--- src/rtl/instr_fetch.sv ---
// Instruction fetch unit: on Start, reads instruction ROM at PC, latches the word into IR,
// then emits a one-cycle Done/Prox pair so R7 advances before the next fetch can start.
module instr_fetch #(
  parameter int n       = 16,
  parameter int MEM_LAT = 1
) (
  input  logic         Clock,
  input  logic         Clear,
  input  logic         Start,
  input  logic         Flush,
  input  logic [n-1:0] PC,
  input  logic [n-1:0] MemData,
  output logic [n-1:0] MemAddr,
  output logic         MemRd,
  output logic [n-1:0] IR,
  output logic         Done,
  output logic         Prox,
  output logic         Busy,
  output logic [1:0]   DbgState
);

  // Handshake: Start is a request accepted only when Busy=0 (IDLE); requests while
  // Busy=1 are dropped, never queued. Done/Prox is the single-cycle completion pulse.
  typedef enum logic [1:0] {
    IDLE  = 2'd0,
    ISSUE = 2'd1,
    WAIT  = 2'd2,
    DONE  = 2'd3
  } state_t;

  state_t         state, state_nx;
  logic [1:0]     cnt, cnt_nx;
  logic [n-1:0]   addr_nx, ir_nx;
  logic           rd_nx, done_nx;

  always_comb begin
    state_nx = state;
    cnt_nx   = cnt;
    addr_nx  = MemAddr;
    ir_nx    = IR;
    rd_nx    = 1'b0;
    done_nx  = 1'b0;
    unique case (state)
      IDLE: begin
        if (Start && !Flush) begin
          addr_nx  = PC;
          rd_nx    = 1'b1;
          state_nx = ISSUE;
        end
      end
      ISSUE: begin
        if (Flush) begin
          state_nx = IDLE;
        end else begin
          cnt_nx   = 2'(MEM_LAT - 1);
          state_nx = WAIT;
        end
      end
      WAIT: begin
        if (Flush) begin
          state_nx = IDLE;
        end else if (cnt != 2'd0) begin
          cnt_nx = cnt - 2'd1;
        end else begin
          ir_nx    = MemData;
          done_nx  = 1'b1;
          state_nx = DONE;
        end
      end
      // DONE ignores Start so the next fetch sees the PC already advanced by Prox.
      DONE: begin
        state_nx = IDLE;
      end
      default: state_nx = IDLE;
    endcase
  end

  always_ff @(posedge Clock or posedge Clear) begin
    if (Clear) begin
      state   <= IDLE;
      cnt     <= 2'd0;
      MemAddr <= '0;
      MemRd   <= 1'b0;
      IR      <= '0;
      Done    <= 1'b0;
      Prox    <= 1'b0;
    end else begin
      state   <= state_nx;
      cnt     <= cnt_nx;
      MemAddr <= addr_nx;
      MemRd   <= rd_nx;
      IR      <= ir_nx;
      Done    <= done_nx;
      Prox    <= done_nx;
    end
  end

  assign Busy     = (state != IDLE);
  assign DbgState = state;

endmodule

--- config.mk ---
export PLATFORM = asap7
export DESIGN_NAME = instr_fetch
export DESIGN_NICKNAME = d
export VERILOG_FILES = /design/src/rtl/instr_fetch.sv
export SDC_FILE = /design/constraint.sdc
export NUM_CORES = 1
export LEC_CHECK = 0
export BUFFER_PORTS_ARGS = -buffer_cell BUFx3_ASAP7_75t_R
export CAP_MARGIN = 20
export CORE_ASPECT_RATIO = 1.5
export CORE_UTILIZATION = 54
export CORNER = TC
export CTS_BUF_LIST = BUFx16f_ASAP7_75t_R
export DETAILED_ROUTE_END_ITERATION = 16
export GPL_ROUTABILITY_DRIVEN = 0
export PLACE_DENSITY_LB_ADDON = 0.05
export SYNTH_ARGS = -nofsm -noshare
export SYNTH_HDL_FRONTEND = slang
export SYNTH_SLANG_ARGS = --single-unit
--- constraint.sdc ---
# times in ps, capacitances in fF
create_clock -name Clock -period 670 [get_ports Clock]
set_input_delay 134 -clock Clock [delete_from_list [all_inputs] [get_ports Clock]]
set_output_delay 134 -clock Clock [all_outputs]
set_load 1 [all_outputs]
==> reports/metrics.cfg, run 1 <==
[grt]
grt_max_degree = 39
grt_pass1_vias = 1786
grt_pass1_wl_um = 817
grt.overflow.total = 0
grt.total_usage_pct = 8.14

[placed_design]
dpl.hpwl_um = 374
portBuffers = 73

[layout]
diodes = 0
drive_gt1_share_pct = 56.1
layout_common_cells = 74 x BUFx3, 41 x INVx1, 38 x DFFASRHQNx1, 38 x TIEHIx1, 35 x OA21x2
final_nets = 315
post-route-util_pct = 80.1
syn2layout_area_growth_pct = 43.0
final_common_cell = BUFx3

[floorplanning]
die_h_um = 10.3
die_area_sq_um = 78.0
row_count = 30
start_util_pct = 56.0
pin_count = 74
core-area_sq_um = 44.6
die_x_um = 7.55

[critical_path]
critical_path_arrival_ps = 182
criticalPathCategory = flip-flop to output port
regToRegStartpoint = DbgState[0]
reg2reg_setup_slack_ps = 395
cp.required_ps = 536
crit_path_end_kind = output port
r2r_end = MemAddr[15]
worstSetupStartpoint = DbgState[0]
reg2reg_depth = 4
critical_path.endpoint = Busy
start_kind = flip-flop
crit_fanout = 7

[yosys]
seq_area_frac_synth_pct = 57.7
syn_inst = 168
avgSynthCellArea_sq_um = 0.149
ys.warnings.count = 1
yosys_register_bits = 38
yosysUniqueCellTypes = 20
synth_area_sq_um = 25.0

[clocking]
cts_setup_buffers = 0
clkSinkCount = 38
cts_buffer_depth = 2
cts-root-buf = BUFx16f
h-tree-depth = 2
clk_latency_ps = 40
ctsResizeCount = 0
cts_hold_buf = 0
cts-buffers-inserted = 5
cts_tree = done
clkTransAtPathRegs_ps = 10

[timing]
worstMarginPinSlew_ps = 112
finalMaxSlewViolations = 0
period_share_pct = 47.2
slew_headroom_pct = 65.1
skew_ps = 2.20
rsz0062_at_grt = false
fmax_mhz = 3160
tns_ps = 0
setup_violations = 0
period_minus_slack_ps = 316
final-hold-violation-count = 0

[power_and_ir_drop]
pwr-share-seq_pct = 36.9
p_clk_share_pct = 27.4
vdd_drop_max_v = 0.00424
pwr-share-comb_pct = 35.7
intPower_w = 0.000212
swShare_pct = 26.3
power_density_nw_per_um2 = 8050
totalPowerFinal_w = 0.000288
p_leak_nw = 28.3
power_switching_w = 0.0000755

[drt]
vias_per_cell = 5.18
vias = 1761
drtIter0Drc = 33
dr.pass1.iters = 2
avgRoutedWirePerCell_um = 1.41
drc = 0
totalWireLength_um = 481
postRouteAntennaNets = 0

[hold_path]
hp-class = flip-flop to flip-flop
holdCritStartpoint = MemAddr[5]

[status]
outcome = finished, final reports clean

[flow_run]
cap_violations = 0

per-stage QoR:
step | instances | worst slack [ps] | hold WS (ps) | instance area, sq um
6_report | 340 | 354 | 72.0 | 35.7
5_1_grt | 340 | 350 | 73.3 | 35.7
4_1_cts | 340 | 354 | 72.3 | 35.7
3_5_place_dp | 332 | 358 | 72.3 | 34.0
3_3_place_gp | 332 | 359 | 71.9 | 34.0
2_1_floorplan | 205 | 398 | 71.5 | 26.6
power by group through the flow:
stage	combinational (W)	sequential [W]	clock (W)
6_report	0.000103	0.000106	0.0000787
5_1_grt	0.000108	0.000107	0.0000812
4_1_cts	0.000104	0.000106	0.0000792
3_5_place_dp	0.000103	0.000107	0
3_3_place_gp	0.000103	0.000107	0
2_1_floorplan	0.0000610	0.000105	0
layout make-up:
class                           count  area, sq um
Inverter                           42         1.90
Multi-Input combinational cell     80         7.77
Clock buffer                        5         1.60
Clock inverter                      3        0.160
Timing Repair Buffer               74         6.47
Sequential cell                    38         14.4
Tie cell                           38         1.66
Fill cell                         216         8.89
Tap cell                           60         1.75
how the worst min path moves through the flow:
stage,cells past startpoint,slack (ps),endpoint
floorplan,2,71,cnt[1]
global placement,2,72,MemAddr[9]
detailed placement,2,72,MemAddr[0]
CTS,2,72,MemAddr[5]
global route,2,73,MemAddr[5]
finish,2,72,MemAddr[5]
synthesized netlist by cell type:
master | number | area, sq um
OA21x2 | 35 | 3.57
BUFx3 | 1 | 0.0875
AND2x2 | 1 | 0.0875
TIEHIx1 | 1 | 0.0437
OR4x2 | 1 | 0.117
XOR2x2 | 1 | 0.160
AND3x1 | 2 | 0.175
OR3x2 | 1 | 0.102
OR2x2 | 33 | 2.89
INVx2 | 1 | 0.0583
OR3x1 | 1 | 0.0875
DFFASRHQNx1 | 38 | 14.4
OAI21x1 | 1 | 0.117
BUFx2 | 1 | 0.0729
NAND2x2 | 2 | 0.292
INVx1 | 40 | 1.75
INVx4 | 1 | 0.0875
BUFx6f | 4 | 0.583
BUFx4f | 1 | 0.117
AO21x1 | 2 | 0.175
cells by family after synthesis:
logic type | count (synthesis) | synth area share (%)
AO/OA/AOI/OAI | 38 | 15.5
other | 1 | 0.175
flip-flops | 38 | 57.7
buffers and inverters | 49 | 11.0
XOR/XNOR | 1 | 0.642
AND/OR/NAND/NOR | 41 | 15.0
state kept, by name (all words and copies together) (netlist names):
register and count:
MemAddr 16, DbgState 2, IR 16, Prox 1
cnt 2, MemRd 1
worst max-delay path, cell delays in order (launching register included):
cell and delay, ps:
DFFASRHQNx1 92, NAND2x2 27, BUFx3 22
metal layers:
metal	track usage (%)	routed length (um)	up-vias
M7	0	0	-
M6	0	0	0
M5	4.20	34	0
M4	4.15	59	48
M3	16.0	234	136
M2	15.8	152	896
M1	-	-	681
(Power assumes the default switching activity.)
==> run 2, diff against run 1 <==
CORE_UTILIZATION = 50   (was 54)
clock period = 295 ps   (was 670 ps; I/O delays follow)
==> reports/metrics.cfg, run 2 (synthesized netlist as in run 1, its figures left out) <==
[timing]
period_minus_slack_ps = 262
rsz0062_at_grt = false
tns_ps = 0
setup_violations = 0
finalMaxSlewViolations = 0
final-hold-violation-count = 0
worstMarginPinSlew_ps = 110
period_share_pct = 88.7
slew_headroom_pct = 65.6
skew_ps = 2.00
setup_slack_ps = 33.3
fmax_mhz = 3820

[floorplanning]
core-area_sq_um = 47.9
pin_count = 74
row_count = 31
start_util_pct = 52.1
die_x_um = 7.77
die_area_sq_um = 82.8
die_h_um = 10.7

[critical_path]
regToRegStartpoint = DbgState[1]
reg2reg_depth = 4
cpPeakStageDelay_ps = 85
cp.required_ps = 315
crit_fanout = 17
criticalPathCategory = flip-flop to flip-flop
r2r_end = MemAddr[13]
reg2reg_setup_slack_ps = 33
worstSetupPathDepth = 4
crit_slowest_cell = DFFASRHQNx1
crit_buf_inv = 1
critical_path_arrival_ps = 282
critical_path.endpoint = MemAddr[13]
critPathTopFamily = flip-flops
worstSetupStartpoint = DbgState[1]
start_kind = flip-flop
worstPathCellList = NAND2x2 -> OR3x2 -> INVx2 -> OA21x2
crit_path_end_kind = flip-flop

[layout]
final_area_sq_um = 35.8
final_common_cell = BUFx3
diodes = 0
largestRegisters = IR: 16 flops, MemAddr: 16 flops
final_nets = 316
layout_common_cells = 75 x BUFx3, 40 x INVx1, 38 x DFFASRHQNx1, 38 x TIEHIx1, 35 x OA21x2
syn2layout_area_growth_pct = 43.4
post-route-util_pct = 74.8
drive_gt1_share_pct = 56.4

[grt]
grt_pass1_wl_um = 771
grt_max_degree = 39
grt.total_usage_pct = 7.48
grt.overflow.total = 0
grt_pass1_vias = 1721

[clocking]
h-tree-depth = 2
cts_hold_buf = 0
clkTransAtPathRegs_ps = 10
cts_buffer_depth = 2
clk_latency_ps = 39
cts_tree = done
clkSinkCount = 38
cts-root-buf = BUFx16f
cts_setup_buffers = 0
ctsResizeCount = 0
cts-buffers-inserted = 5

[power_and_ir_drop]
swShare_pct = 26.0
vdd_drop_max_v = 0.0107
p_leak_nw = 28.5
p_clk_share_pct = 27.3
intPower_w = 0.000482
pwr-share-comb_pct = 35.9
pwr-share-seq_pct = 36.9
power_switching_w = 0.000169
power_density_nw_per_um2 = 18200

[drt]
drc = 0
drtIter0Drc = 23
postRouteAntennaNets = 0
totalWireLength_um = 465
vias = 1719
vias_per_cell = 5.03
dr.pass1.iters = 3
avgRoutedWirePerCell_um = 1.36

[status]
outcome = finished, final reports clean

[placed_design]
dpl.hpwl_um = 370
portBuffers = 73
post-place-ws_ps = 35.8
dpl_cell_area_sq_um = 34.1

[hold_path]
hold_depth = 2
hp-class = input pin to flip-flop

[flow_run]
cap_violations = 0

==> run 2: cell count changes in the layout (fill, tap and decap cells not counted), sizes merged <==
cell	delta
INV	-1
BUF	+1
==> run 2: layout make-up <==
cell class	instances	area, sq um
Clock inverter	2	0.117
Tap cell	62	1.81
Timing Repair Buffer	75	6.56
Sequential cell	38	14.4
Fill cell	256	12.1
Tie cell	38	1.66
Clock buffer	5	1.60
Multi-Input combinational cell	80	7.77
Inverter	42	1.90
==> run 2: per-layer routing <==
metal | part of all wire [%] | up-vias | track usage, % | routed length (um)
M4 | 12 | 42 | 3.93 | 54
M2 | 34 | 887 | 15.1 | 157
M6 | 0 | 0 | 0 | 0
M1 | - | 682 | - | -
M7 | 0 | - | 0 | 0
M5 | 8.0 | 0 | 4.11 | 37
M3 | 46 | 108 | 14.1 | 215
==> run 2: how the worst min path moves through the flow <==
stage / from / to / slack, ps
after floorplan: Flush / cnt[1] / 70
after global placement: IR[1] / IR[1] / 72
after detailed placement: MemAddr[1] / MemAddr[1] / 72
after CTS: Flush / cnt[1] / 47
after global routing: Flush / cnt[1] / 47
final: Flush / cnt[1] / 48
==> run 2: stage by stage <==
stage | hold slack, ps | cells | power (W)
final | 47.5 | 342 | 0.000650
after global routing | 46.8 | 342 | 0.000674
after CTS | 47.1 | 342 | 0.000656
after detailed placement | 72.4 | 335 | 0.000478
after global placement | 72.4 | 335 | 0.000477
after floorplan | 69.7 | 205 | 0.000377
==> run 2: worst reg2reg max path: cells and delay by family (launching register included) <==
family / cells / stage delay (ps)
flops: 1 / 85
simple gates: 2 / 78
buf+inv: 1 / 44
compound gates: 1 / 36
==> run 2: power by group through the flow <==
stage	Sequential, W	Clock [W]	Combinational [W]
floorplan	0.000238	0	0.000139
global placement	0.000242	0	0.000235
detailed placement	0.000243	0	0.000235
CTS	0.000241	0.000178	0.000237
global route	0.000243	0.000184	0.000247
finish	0.000240	0.000177	0.000233
